**config.mk**
```make
export PLATFORM = asap7
export DESIGN_NAME = cpu_mem_phase_sequencer
export DESIGN_NICKNAME = d
export VERILOG_FILES = /design/src/rtl/cpu_mem_phase_sequencer.sv
export SDC_FILE = /design/constraint.sdc
export NUM_CORES = 1
export LEC_CHECK = 0
export BUFFER_PORTS_ARGS = -buffer_cell BUFx2_ASAP7_75t_R
export CAP_MARGIN = 20
export CORE_ASPECT_RATIO = 1.25
export CORE_MARGIN = 1
export CORE_UTILIZATION = 25
export CORNER = TC
export DETAILED_ROUTE_END_ITERATION = 8
export PLACE_DENSITY_LB_ADDON = 0.15
export SLEW_MARGIN = 20
export SYNTH_ARGS = -nofsm -noshare
export SYNTH_HDL_FRONTEND = slang
export SYNTH_SLANG_ARGS = --single-unit
```
**constraint.sdc**
```tcl
# times in ps, capacitances in fF
create_clock -name clk -period 870 [get_ports clk]
set_clock_uncertainty 5 [all_clocks]
set_input_delay 174 -clock clk [delete_from_list [all_inputs] [get_ports clk]]
set_output_delay 174 -clock clk [all_outputs]
set_load 5 [all_outputs]
```
**src/rtl/cpu_mem_phase_sequencer.sv**
```systemverilog
// CPU/SRAM clock-enable phase sequencer with two programmable interrupt timer
// channels (IRQ = channel 0, NMI = channel 1) for 6502-class system benches.
module cpu_mem_phase_sequencer #(
    parameter int CNT_WIDTH    = 16,
    parameter int PHASE_BITS   = 2,
    parameter int PERIOD_WIDTH = 16,
    parameter int PULSE_WIDTH  = 8
) (
    input  logic                    clk,
    input  logic                    reset_n,
    input  logic                    clk__enable,
    input  logic                    run,
    input  logic [PHASE_BITS-1:0]   phase_max,
    input  logic                    cfg_write,
    input  logic                    cfg_sel,
    input  logic [1:0]              cfg_mode,
    input  logic [PERIOD_WIDTH-1:0] cfg_period,
    input  logic [PULSE_WIDTH-1:0]  cfg_pulse,
    input  logic [1:0]              int_ack,
    output logic                    cpu_clk_enable,
    output logic                    sram_clk_enable,
    output logic [CNT_WIDTH-1:0]    cpu_cycle,
    output logic                    irq_n,
    output logic                    nmi_n,
    output logic [3:0]              chan_mode
);
    typedef enum logic [1:0] {
        MODE_OFF      = 2'b00,
        MODE_ONESHOT  = 2'b01,
        MODE_PERIODIC = 2'b10,
        MODE_LEVEL    = 2'b11
    } mode_t;

    localparam logic [PHASE_BITS-1:0]   PH_ONE  = {{(PHASE_BITS-1){1'b0}}, 1'b1};
    localparam logic [PERIOD_WIDTH-1:0] PER_ONE = {{(PERIOD_WIDTH-1){1'b0}}, 1'b1};
    localparam logic [PULSE_WIDTH-1:0]  PUL_ONE = {{(PULSE_WIDTH-1){1'b0}}, 1'b1};
    localparam logic [CNT_WIDTH-1:0]    CNT_ONE = {{(CNT_WIDTH-1){1'b0}}, 1'b1};

    logic [PHASE_BITS-1:0]   phase;
    logic [PHASE_BITS-1:0]   pm;
    logic                    adv;
    mode_t                   mode       [2];
    logic [PERIOD_WIDTH-1:0] period     [2];
    logic [PERIOD_WIDTH-1:0] timer      [2];
    logic [PERIOD_WIDTH-1:0] reload     [2];
    logic [PULSE_WIDTH-1:0]  pulse      [2];
    logic [PULSE_WIDTH-1:0]  pcnt       [2];
    logic [PULSE_WIDTH-1:0]  pulse_init [2];
    logic [PERIOD_WIDTH-1:0] load_timer;
    logic [1:0]              line_n;
    logic [1:0]              fired;
    logic [1:0]              load;
    logic [1:0]              fire;

    assign pm  = (phase_max == '0) ? PH_ONE : phase_max;
    assign adv = clk__enable & run;

    // Enables are held off while reset is asserted so nothing downstream steps.
    assign cpu_clk_enable  = adv & reset_n & (phase == '0);
    assign sram_clk_enable = adv & reset_n & (phase == pm);

    assign load_timer = (cfg_period == '0) ? '0 : cfg_period - PER_ONE;

    always_comb begin
        load       = '0;
        fire       = '0;
        reload     = '{default: '0};
        pulse_init = '{default: '0};
        for (int c = 0; c < 2; c++) begin
            reload[c]     = (period[c] == '0) ? '0 : period[c] - PER_ONE;
            pulse_init[c] = (pulse[c] == '0) ? '0 : pulse[c] - PUL_ONE;
            load[c]       = clk__enable & cfg_write & (int'(cfg_sel) == c);
            // A one-shot channel fires only once per configuration.
            fire[c] = cpu_clk_enable & (mode[c] != MODE_OFF) & (timer[c] == '0)
                      & ~((mode[c] == MODE_ONESHOT) & fired[c]);
        end
    end

    always_ff @(posedge clk or negedge reset_n) begin
        if (!reset_n) begin
            phase     <= '0;
            cpu_cycle <= '0;
            line_n    <= 2'b11;
            fired     <= 2'b00;
            for (int c = 0; c < 2; c++) begin
                mode[c]   <= MODE_OFF;
                period[c] <= '0;
                timer[c]  <= '0;
                pulse[c]  <= '0;
                pcnt[c]   <= '0;
            end
        end else begin
            if (adv) phase <= (phase >= pm) ? '0 : phase + PH_ONE;
            if (cpu_clk_enable) cpu_cycle <= cpu_cycle + CNT_ONE;
            for (int c = 0; c < 2; c++) begin
                if (load[c]) begin
                    mode[c]   <= mode_t'(cfg_mode);
                    period[c] <= cfg_period;
                    pulse[c]  <= cfg_pulse;
                    timer[c]  <= load_timer;
                    pcnt[c]   <= '0;
                    line_n[c] <= 1'b1;
                    fired[c]  <= 1'b0;
                end else if (cpu_clk_enable && mode[c] != MODE_OFF) begin
                    timer[c] <= (timer[c] == '0) ? reload[c] : timer[c] - PER_ONE;
                    if (fire[c]) begin
                        line_n[c] <= 1'b0;
                        fired[c]  <= 1'b1;
                        pcnt[c]   <= pulse_init[c];
                    end else if (mode[c] == MODE_LEVEL) begin
                        if (int_ack[c]) line_n[c] <= 1'b1;
                    end else if (!line_n[c]) begin
                        if (pcnt[c] == '0) begin
                            line_n[c] <= 1'b1;
                            if (mode[c] == MODE_ONESHOT) mode[c] <= MODE_OFF;
                        end else begin
                            pcnt[c] <= pcnt[c] - PUL_ONE;
                        end
                    end
                end
            end
        end
    end

    assign irq_n     = line_n[0];
    assign nmi_n     = line_n[1];
    assign chan_mode = {mode[1], mode[0]};
endmodule
```
# After elaboration in Yosys (flattened, before gate mapping)
# Index checks and enable logic that the tools add are counted.
# op_classes
magnitude_cmp	1
n_addsub	11
mux	59
n_bitwise	18
eq_ne	19
reduce_logical	31
# ops
operator	count
16-bit two-way mux	9
8-bit two-way mux	14
16-bit logical NOT	5
16-bit by 1-bit subtractor with 16-bit output (second input constant)	5
8-bit logical NOT	4
2-bit two-way mux	16
8-bit by 1-bit subtractor with 8-bit output (second input constant)	4
1-bit two-way mux	20
2-bit nonzero test	10
16-bit by 1-bit adder with 16-bit output (second input constant)	1
1-bit bitwise AND	15
3-bit inequality test (second input constant)	4
6-bit AND reduction	2
2-bit inequality test (second input constant)	4
4-bit inequality test (second input constant)	2
2-bit AND reduction	4
4-bit AND reduction	2
3-bit by 1-bit inequality test with 1-bit output (second input constant)	2
2-bit by 1-bit == test with 1-bit output (second input constant)	2
2-bit == test (second input constant)	2
2-bit logical NOT	2
2-bit by 1-bit inequality test with 1-bit output (second input constant)	2
1-bit NOT	3
2-bit by 1-bit adder with 2-bit output (second input constant)	1
other kinds (3)	4
# totals
reg_bits	122
output_inout_bits	24

# Logic depth before layout (Yosys ltp)
# Gate-level depths: netlist of the first run.
# depth
word_depth	9
mapped_depth	9
depth_no_buf	6

# Least setup slack after synthesis of the first run
# Ideal clock, no wire load.
# synth_timing
path_kind	input-to-output
startpoint	in phase_max[0]
endpoint	out sram_clk_enable
stages	4
required_time_ps	691.0
path_slack_ps	411.6
n_path_buf	0
t_arrival_ps	279.4
cell_sequence	AND3x1 AO21x1 AO21x1 AND4x1
# synth_via
elab_chain_cells	4
# synth_rtl
item	line	rtl
from (decl)	13	input logic [PHASE_BITS-1:0] phase_max,
2-bit logical NOT	55	assign pm = (phase_max == '0) ? PH_ONE : phase_max;
2-bit two-way mux *	55	
2-bit == test *	60	assign sram_clk_enable = adv & reset_n & (phase == pm);
1-bit bitwise AND *	60	
to (decl)	21	output logic sram_clk_enable,
# Mark *: on every way between the ends. The rest lies on a longest branch, timed or not.

# Worst setup path after layout of the first run
# layout_timing
startpoint	in reset_n
endpoint	out cpu_clk_enable
# layout_via
elab_chain_cells	2
# layout_rtl
item	line	rtl
from (decl)	10	input logic reset_n,
1-bit bitwise AND (2 in a row)	59	assign cpu_clk_enable = adv & reset_n & (phase == '0);
to (decl)	20	output logic cpu_clk_enable,
# Every way passes these cells.

==> run_results.csv, run 1 <==
group,metric,value,unit
synth,synth-seq-cells,122,
placement,place.port_buffers,59,
synth,postSynthCellCount,822,
critical_path,worstPathMaxFanout,39,
final_layout,finish.instance_area,135.6,um^2
clock_network,cts_made_buffers,17,
die,die_y,26.09,um
critical_path,crit_family,"buffers and inverters",
critical_path,timing.critical_path.arrival,375,ps
critical_path,timing_worst_setup_path_type,"input pin to output port",
clock_network,cts.sink_count,122,
clock_network,ctsRootBufferMaster,"BUFx8",
synth,synth_warnings,1,
min_path,min-delay-path-class,"flop to flop",
critical_path,critPathSlowestCell,"AND5x2",
sta,rsz0062_at_grt,"false",
power,power.density,5447,nW/um^2
final_layout,stdcell_count,1175,
die,floorplan.initialDensity,25.40,%
sta,worst-slew-pin-transition,235.4,ps
critical_path,crit_required,691,ps
run_status,outcome,"finished, final reports clean",
synth,synth_top_cells_by_area,"DFFASRHQNx1 (40%), AO21x1 (7.5%), XNOR2x2 (5.7%), NOR2x1 (4.6%), OA21x2 (3.9%)",
placement,final_weighted_congestion_in_routability_driven_placement,0.5605,
global_routing,maximum_number_of_pins_on_one_net_before_global_route_repair,87,
die,die_width,21.27,um
clock_network,clkLatencyLatePin,79,ps
route,drt-pass1-iter-count,4,
synth,synthDistinctLibCells,34,
synth,synth_area_per_cell,0.1412,um^2
route,num_vias,8448,
route,antenna_left,0,
die,placeableCoreArea,456.8,um^2
die,rows,88,
critical_path,cpPeakStageDelay,84,ps
clock_network,h-tree-depth,4,
clock_network,postCtsSetupBuffers,0,
synth,postSynth.asyncResetShare,100.0,%
synth,area_fraction_of_the_dominant_cell_type_after_synthesis,39.86,%
synth,synthDominantAreaCellType,"DFFASRHQNx1",
final_layout,layout.area.seq,46.25,um^2
critical_path,worst_setup_path_start_kind,"input pin",
final_layout,design.final.nets,1022,
sta,final_period_minus_worst_setup_slack,554.5,ps
sta,setup_viol,0,
placement,dp_wirelength,2188,um
sta,max_freq,1803,MHz
global_routing,grt_util_all_layers,6.654,%
critical_path,cp_num_buf_inv,2,
placement,post_dp_cell_area,128.3,um^2
synth,seq_area_frac_synth,39.86,%
global_routing,wire_length_of_the_first_global_routing_pass,4504,um
sta,hold_viol_final,0,
sta,timing.setup.tns,0,ps
synth,synthMostInstantiatedCell,"DFFASRHQNx1",
synth,ys_top_cells_by_count,"DFFASRHQNx1 (122), AO21x1 (99), INVx1 (61), NOR2x1 (61), AND2x2 (45)",
critical_path,critPathCaptureType,"output port",
final_layout,area_growth_syn_to_layout,16.90,%
critical_path,worstPathCellList,"BUFx4 -> AND5x2 -> BUFx2",
route,finalWirelength,3029,um
final_layout,fill_cells,2159,
placement,placed_cells,1143,
final_layout,antenna-diode-count,0,
power,cellLeakagePower,94.18,nW
sta,min_period_over_period,63.73,%
power,vdd_drop_max,0.001766,V
final_layout,multi_input_area,64.27,um^2
route,detail_route.wl_per_cell,2.578,um
route,drt_iter0_drc,197,
sta,worst_slew_margin_rel,26.44,%
global_routing,global_route.overflow_total,0,
clock_network,cts_tree,"built",
route,viasPerCell,7.190,
synth,postSynth.topFlopCell,"DFFASRHQNx1",
route,number_of_remaining_drc_errors,0,
final_layout,final_layout_size_suffix_gt1_share,27.43,%
job,max-cap-violations,0,
synth,synthesis.area,116.0,um^2
global_routing,first_global_vias,7588,
clock_network,cts_hold_buffers,0,
clock_network,clk_transition_reported_paths,12,ps
die,dieArea,554.8,um^2
sta,final-max-slew-violation-count,0,
clock_network,post_cts_resized,0,
die,io_pins,60,
clock_network,clockBufferDepth,2,
==> power breakdown <==
| group | switching, mW | internal, mW | leakage (nW) | total, mW |
|---|---|---|---|---|
| Combinational | 0.100 | 0.121 | 61.9 | 0.222 |
| Clock | 0.0843 | 0.165 | 11.2 | 0.249 |
| Sequential | 0.0633 | 0.205 | 21.1 | 0.268 |
| Total | 0.248 | 0.491 | 94.2 | 0.739 |
==> cell usage in the layout (no fill, tap or decap), types with 32 or more instances in the layout <==
master         n
TIEHIx1      122
AND3x1        42
BUFx2         59
INVx1         61
AO21x1        99
OA21x2        44
XNOR2x2       41
AND4x1        38
DFFASRHQNx1  122
AOI21x1       32
AND2x2        45
NOR2x1        61
==> worst paths after layout <==
kind,startpoint,endpoint,slack [ps],cells after the start
hold reg to reg,pcnt[12],pcnt[12],54,1
min in group asynchronous,reset_n,pcnt[12],109,1
setup reg to reg,phase[1],timer[23],432,5
max in group asynchronous,reset_n,line_n[1],555,2
hold / removal,pcnt[12],pcnt[12],54,1
setup / recovery,reset_n,cpu_clk_enable,316,3
==> flip-flops by register name, indices dropped and copies added, names as in the netlist <==
register / cells
chan_mode: 4
cpu_cycle: 16
fired: 2
line_n: 2
pcnt: 16
period: 32
phase: 2
pulse: 16
timer: 32
==> per-stage QoR <==
stage                     hold slack, ps  power (mW)  util [%]  worst slack, ps
after floorplan                    49.90      0.4548         -            411.6
after detailed placement           53.64      0.4925     28.09            252.0
after CTS                          54.52      0.7445     29.70            311.6
after global placement             54.09      0.4925     28.09            256.2
final                              54.30      0.7388     29.70            315.5
after global routing               56.33      0.7655     29.70            300.1
==> cells by family after synthesis <==
| family | synth area share [%] |
|---|---|
| AND/OR/NAND/NOR | 22.59 |
| AO/OA/AOI/OAI | 24.91 |
| flip-flops | 39.86 |
| buffers and inverters | 4.712 |
| XOR/XNOR | 7.891 |
| other | 0.03770 |
==> per-layer routing <==
metal	GRT usage, %	vias to the layer above	wire [um]
M2	14.85	4968	1245
M3	14.14	294	1565
M5	1.655	0	58
M7	0	-	0
M6	0	0	0
M4	1.604	38	159
M1	-	3148	-
==> area by class of cell <==
type	instances	share of cell area, %
multi-input cells	600	47.38
flip-flops and latches	122	34.10
clock buffers	25	4.955
tie cells	122	3.934
well taps	176	3.784
repair buffers	62	3.429
inverters	61	1.967
clock inverters	7	0.4515
Note: power is estimated with default switching activity, not from simulation.
==> run 2, diff against run 1 <==
- clock period: 870 -> 472 ps (I/O delays scaled with it)
==> run_results.csv, run 2 (synthesis results as in run 1) <==
group,metric,value,unit
critical_path,most_frequent_cell_on_critical_path,"AO21x1",
critical_path,worstPathMaxFanout,5,
global_routing,wire_length_of_the_first_global_routing_pass,4552,um
sta,final-max-slew-violation-count,0,
critical_path,worst_r2r_startpoint,"timer[16]",
final_layout,utilization,29.98,%
final_layout,stdcell_count,1187,
placement,dp_slack,53.52,ps
critical_path,worstPathCellList,"INVx1 -> AND3x1 -> AO21x1 -> AO21x1 -> AND4x1 -> BUFx2",
die,placeableCoreArea,456.8,um^2
global_routing,m2_routing_resource_usage_after_global_routing,15.32,%
critical_path,critPathCaptureType,"output port",
job,max-cap-violations,0,
route,drt-pass1-iter-count,4,
power,power.total,1.378,mW
route,finalWirelength,3072,um
placement,place.port_buffers,59,
clock_network,clockBufferDepth,2,
sta,worst-slew-pin-transition,168.3,ps
min_path,min_delay_worst_endpoint,"pulse[8]",
final_layout,final_cell_mix,"DFFASRHQNx1 (122), TIEHIx1 (122), AO21x1 (99), NOR2x1 (61), INVx1 (61)",
die,dieArea,554.8,um^2
placement,post_dp_cell_area,129.4,um^2
critical_path,worst_setup_path_start_kind,"flop",
min_path,hold-path-cell-count,2,
final_layout,antenna-diode-count,0,
power,vdd_drop_max,0.003229,V
critical_path,number_of_cell_instances_on_the_worst_register_to_register_path,7,
critical_path,crit_required,373,ps
clock_network,cts.sink_count,122,
clock_network,clk_transition_reported_paths,12,ps
critical_path,r2r_end,"pcnt[14]",
clock_network,post_cts_resized,0,
placement,placed_cells,1155,
global_routing,groute.layer.m4.usage,1.563,%
clock_network,clkLatencyLatePin,79,ps
sta,rsz0062_at_grt,"false",
final_layout,final_layout_size_suffix_gt1_share,28.29,%
sta,max_freq,2490,MHz
clock_network,cts_tree,"built",
route,number_of_remaining_drc_errors,0,
power,power.density,10060,nW/um^2
power,cellLeakagePower,96.62,nW
sta,hold_viol_final,0,
final_layout,design.final.nets,1034,
critical_path,critPathSlowestCell,"DFFASRHQNx1",
critical_path,timing.critical_path.arrival,302,ps
global_routing,maximum_number_of_pins_on_one_net_before_global_route_repair,79,
critical_path,timing_worst_setup_path_type,"flop to output port",
global_routing,global_route.overflow_total,0,
sta,worst_slew_margin_rel,47.39,%
sta,min_period_over_period,85.07,%
critical_path,regToRegSetupSlack,89,ps
sta,final_period_minus_worst_setup_slack,401.5,ps
die,die_width,21.27,um
route,num_vias,8526,
global_routing,first_global_vias,7611,
clock_network,cts_made_buffers,17,
final_layout,finish.instance_area,137.0,um^2
route,viasPerCell,7.183,
final_layout,area_growth_syn_to_layout,18.03,%
global_routing,grt.busiest_layer,"M2",
global_routing,grt_util_all_layers,6.752,%
die,rows,88,
clock_network,ctsRootBufferMaster,"BUFx8",
min_path,hold_path_startpoint,"cfg_pulse[0]",
critical_path,cpPeakStageDelay,74,ps
die,floorplan.initialDensity,25.40,%
die,die_y,26.09,um
clock_network,postCtsSetupBuffers,0,
sta,setup_viol,0,
placement,final_weighted_congestion_in_routability_driven_placement,0.5662,
route,drt_iter0_drc,177,
global_routing,groute.layer.m3.usage,14.28,%
final_layout,biggest_regs,"period (32), timer (32)",
sta,hold_slack,35.96,ps
placement,dp_wirelength,2254,um
die,io_pins,60,
clock_network,h-tree-depth,4,
sta,post-route-worst-setup-slack,70.47,ps
sta,timing.setup.tns,0,ps
route,antenna_left,0,
clock_network,cts_hold_buffers,0,
min_path,min-delay-path-class,"input pin to flop",
run_status,outcome,"finished, final reports clean",
route,detail_route.wl_per_cell,2.588,um
[run 2: worst max-delay path: cells and delay by family, from the launching register on]
| kind | cells | cell delay (ps) |
|---|---|---|
| flip-flops | 1 | 74 |
| buffers and inverters | 2 | 54 |
| AND/OR/NAND/NOR | 2 | 59 |
| AO/OA/AOI/OAI | 2 | 35 |
[run 2: worst max-delay path by stage]
stage	slack [ps]	to	cells after the start	from
after global routing	57	sram_clk_enable	6	phase[1]
after CTS	65	sram_clk_enable	6	phase[1]
after detailed placement	54	pcnt[12]	8	reset_n
after global placement	55	pcnt[15]	8	reset_n
after floorplan	108	cpu_cycle[15]	6	reset_n
final	70	sram_clk_enable	6	phase[1]
[run 2: area by class of cell]
class / count / area, um^2
Multi-Input combinational cell: 600 / 64.27
Clock buffer: 29 / 7.319
Inverter: 61 / 2.668
Fill cell: 2138 / 319.8
Sequential cell: 122 / 46.25
Timing Repair Buffer: 74 / 5.759
Tie cell: 122 / 5.336
Clock inverter: 3 / 0.2187
Tap cell: 176 / 5.132
[run 2: routing by layer]
layer	wire length (um)	vias to the layer above	part of all wire, %
M4	157	31	5.1
M7	0	-	0
M2	1276	5027	42
M1	-	3172	-
M6	0	0	0
M5	47	0	1.5
M3	1591	296	52
[run 2: power breakdown]
part / switching, mW / leakage [nW] / total [mW] / internal (mW)
Clock: 0.148 / 11.5 / 0.470 / 0.322
Combinational: 0.187 / 64.1 / 0.414 / 0.226
Sequential: 0.118 / 21.1 / 0.495 / 0.377
Total: 0.453 / 96.6 / 1.38 / 0.925
==> run 3, diff against run 2 <==
- ABC_AREA: default -> 1
==> run_results.csv, run 3 <==
group,metric,value,unit
run_status,outcome,"finished, final reports clean",
critical_path,worstPathMaxFanout,16,
die,die_width,23.04,um
route,sum_of_routed_wire_segments_on_m2,1407,um
global_routing,first_global_vias,8914,
power,share_seq_of_total_power,29.0,%
synth,postSynthCellCount,1060,
sta,timing.setup.tns,0,ps
synth,postSynth.topFlopCell,"DFFASRHQNx1",
route,drt-pass1-iter-count,4,
power,internal-power,1.034,mW
critical_path,regToRegSetupSlack,81,ps
sta,worst-slew-pin-transition,166.2,ps
global_routing,grt_util_all_layers,6.468,%
critical_path,timing_worst_setup_path_type,"flop to output port",
power,power.density,10870,nW/um^2
synth,seq_area_frac_synth,33.42,%
sta,worst_slew_margin_rel,48.06,%
die,dieArea,652.2,um^2
synth,synth_warnings,1,
critical_path,critPathSlowestCell,"DFFASRHQNx1",
clock_network,clk_transition_reported_paths,12,ps
synth,synth-seq-cells,122,
power,cellLeakagePower,106.8,nW
clock_network,h-tree-depth,4,
min_path,min-delay-path-class,"input pin to async pin",
clock_network,postCtsSetupBuffers,0,
route,m4_length,171,um
critical_path,cp_num_buf_inv,3,
die,floorplan.initialDensity,25.15,%
clock_network,ctsRootBufferMaster,"BUFx8",
final_layout,area_growth_syn_to_layout,15.44,%
sta,hold_viol_final,0,
route,viasPerCell,6.440,
final_layout,design.final.nets,1281,
critical_path,timing.critical_path.arrival,324,ps
synth,ys_top_cells_by_count,"NOR2x1 (163), OAI21x1 (124), DFFASRHQNx1 (122)",
final_layout,final_cell_mix,"NOR2x1 (163), OAI21x1 (124), DFFASRHQNx1 (122), TIEHIx1 (122), INVx1 (120)",
job,max-cap-violations,0,
final_layout,utilization,29.04,%
power,p_clk_share,25.6,%
final_layout,antenna-diode-count,0,
placement,dp_wirelength,2592,um
clock_network,cts_tree,"built",
power,power_switching_share,40.48,%
die,rows,97,
global_routing,maximum_number_of_pins_on_one_net_before_global_route_repair,79,
synth,synthDominantAreaCellType,"DFFASRHQNx1",
synth,synthesis.area,138.4,um^2
clock_network,clockBufferDepth,2,
global_routing,wire_length_of_the_first_global_routing_pass,5098,um
die,die_y,28.30,um
clock_network,clkLatencyLatePin,84,ps
clock_network,cts.sink_count,122,
route,number_of_remaining_drc_errors,0,
synth,synth_top_cells_by_area,"DFFASRHQNx1 (33%), OAI21x1 (10%), NOR2x1 (10%), NAND2x1 (7.2%), XOR2x2 (5.6%)",
route,num_vias,9345,
critical_path,cpPeakStageDelay,75,ps
synth,postSynth.asyncResetShare,100.0,%
critical_path,critPathCaptureType,"output port",
route,routed_length_on_m3,1689,um
sta,min_period_over_period,89.71,%
power,vdd_drop_max,0.004604,V
global_routing,global_route.overflow_total,0,
critical_path,worst_setup_path_start_kind,"flop",
synth,area_fraction_of_the_dominant_cell_type_after_synthesis,33.42,%
sta,final_period_minus_worst_setup_slack,423.4,ps
sta,final-max-slew-violation-count,0,
final_layout,final_layout_size_suffix_gt1_share,21.24,%
critical_path,crit_family,"buffers and inverters",
route,drt_iter0_drc,143,
clock_network,cts_made_buffers,17,
die,io_pins,60,
critical_path,crit_path_start,"phase[0]",
clock_network,post_cts_resized,0,
synth,synthMostInstantiatedCell,"NOR2x1",
critical_path,worst_r2r_startpoint,"timer[9]",
placement,dp_slack,51.08,ps
route,antenna_left,0,
synth,synth_area_per_cell,0.1305,um^2
power,comb_power_share,45.4,%
final_layout,final_common_cell,"NOR2x1",
synth,synthDistinctLibCells,33,
final_layout,biggest_regs,"period (32), timer (32)",
sta,max_freq,2362,MHz
die,placeableCoreArea,550.1,um^2
sta,rsz0062_at_grt,"false",
clock_network,cts_hold_buffers,0,
placement,place.port_buffers,59,
sta,post-route-worst-setup-slack,48.55,ps
route,detail_route.wl_per_cell,2.301,um
critical_path,crit_required,373,ps
route,finalWirelength,3339,um
placement,final_weighted_congestion_in_routability_driven_placement,0.5639,
route,top_layer_in_use,"M5",
critical_path,worstPathCellList,"AND2x4 -> INVx1 -> NOR2x2 -> BUFx3 -> BUFx2",
power,power_switching,703.1,uW
sta,setup_viol,0,
==> run 3: cell count changes in the layout (fill, tap and decap cells not counted), moves of 19 or more <==
cell     delta
AND4x1     -35
NAND3x1    +20
AO21x1     -19
NAND2x1    +85
AND3x1     -20
XOR2x2     +33
XNOR2x2    -26
NOR2x1    +102
OAI21x1   +105
OA21x2     -20
AOI21x1    +26
INVx1      +59
==> run 3: worst reg2reg max path, stage delays in order, from the launching register on <==
cell         delay, ps
DFFASRHQNx1         78
NAND2x1             33
NOR2x1              19
NAND2x1             25
NOR2x2              40
NAND2x2             27
OAI21x1             19
OAI21x1             74
NAND2x1             29
OAI21x1             13
==> run 3: final timing paths <==
check / depth (start not counted) / end
setup / recovery: 5 / cpu_clk_enable
hold / removal: 1 / cpu_cycle[0]
setup reg to reg: 9 / pcnt[3]
max in group asynchronous: 3 / line_n[1]
min in group clk: 2 / period[11]
hold reg to reg: 1 / fired[0]
==> run 3: kinds of logic after synthesis <==
kind of cell	count (synthesis)	share of synthesized area, %
AO/OA/AOI/OAI	306	24.40
AND/OR/NAND/NOR	408	28.69
XOR/XNOR	63	7.302
flip-flops	122	33.42
other	1	0.03161
buffers and inverters	160	6.153
==> run 3: final cells by class <==
cell class                      instances  area (um^2)
Fill cell                            2618        390.4
Multi-Input combinational cell        777        83.57
Sequential cell                       122        46.25
Clock buffer                           26        6.605
Timing Repair Buffer                   77        6.197
Inverter                              128        5.730
Tap cell                              194        5.657
Tie cell                              122        5.336
Clock inverter                          5       0.3937
==> run 3: stage by stage <==
| step | instance area, um^2 | hold WS (ps) | cells | power (mW) |
|---|---|---|---|---|
| global route | 159.7 | 10.82 | 1451 | 1.814 |
| finish | 159.7 | 17.73 | 1451 | 1.737 |
| detailed placement | 152.7 | 56.51 | 1420 | 1.305 |
| global placement | 152.7 | 56.84 | 1420 | 1.306 |
| floorplan | 143.7 | 53.66 | 1181 | 1.190 |
| CTS | 159.7 | 12.01 | 1451 | 1.756 |
==> run 3: power by group through the flow <==
stage | Clock [mW] | Sequential [mW] | Combinational [mW]
6_report | 0.444 | 0.504 | 0.789
5_1_grt | 0.465 | 0.513 | 0.836
4_1_cts | 0.453 | 0.506 | 0.797
3_5_place_dp | 0 | 0.510 | 0.795
3_3_place_gp | 0 | 0.511 | 0.795
2_1_floorplan | 0 | 0.490 | 0.700
==> run 3: routing by layer <==
metal  vias up  GRT usage (%)
M7           -              0
M6           0              0
M5           0          1.907
M4          40          2.120
M3         218          13.16
M2        5410          14.35
M1        3677              -
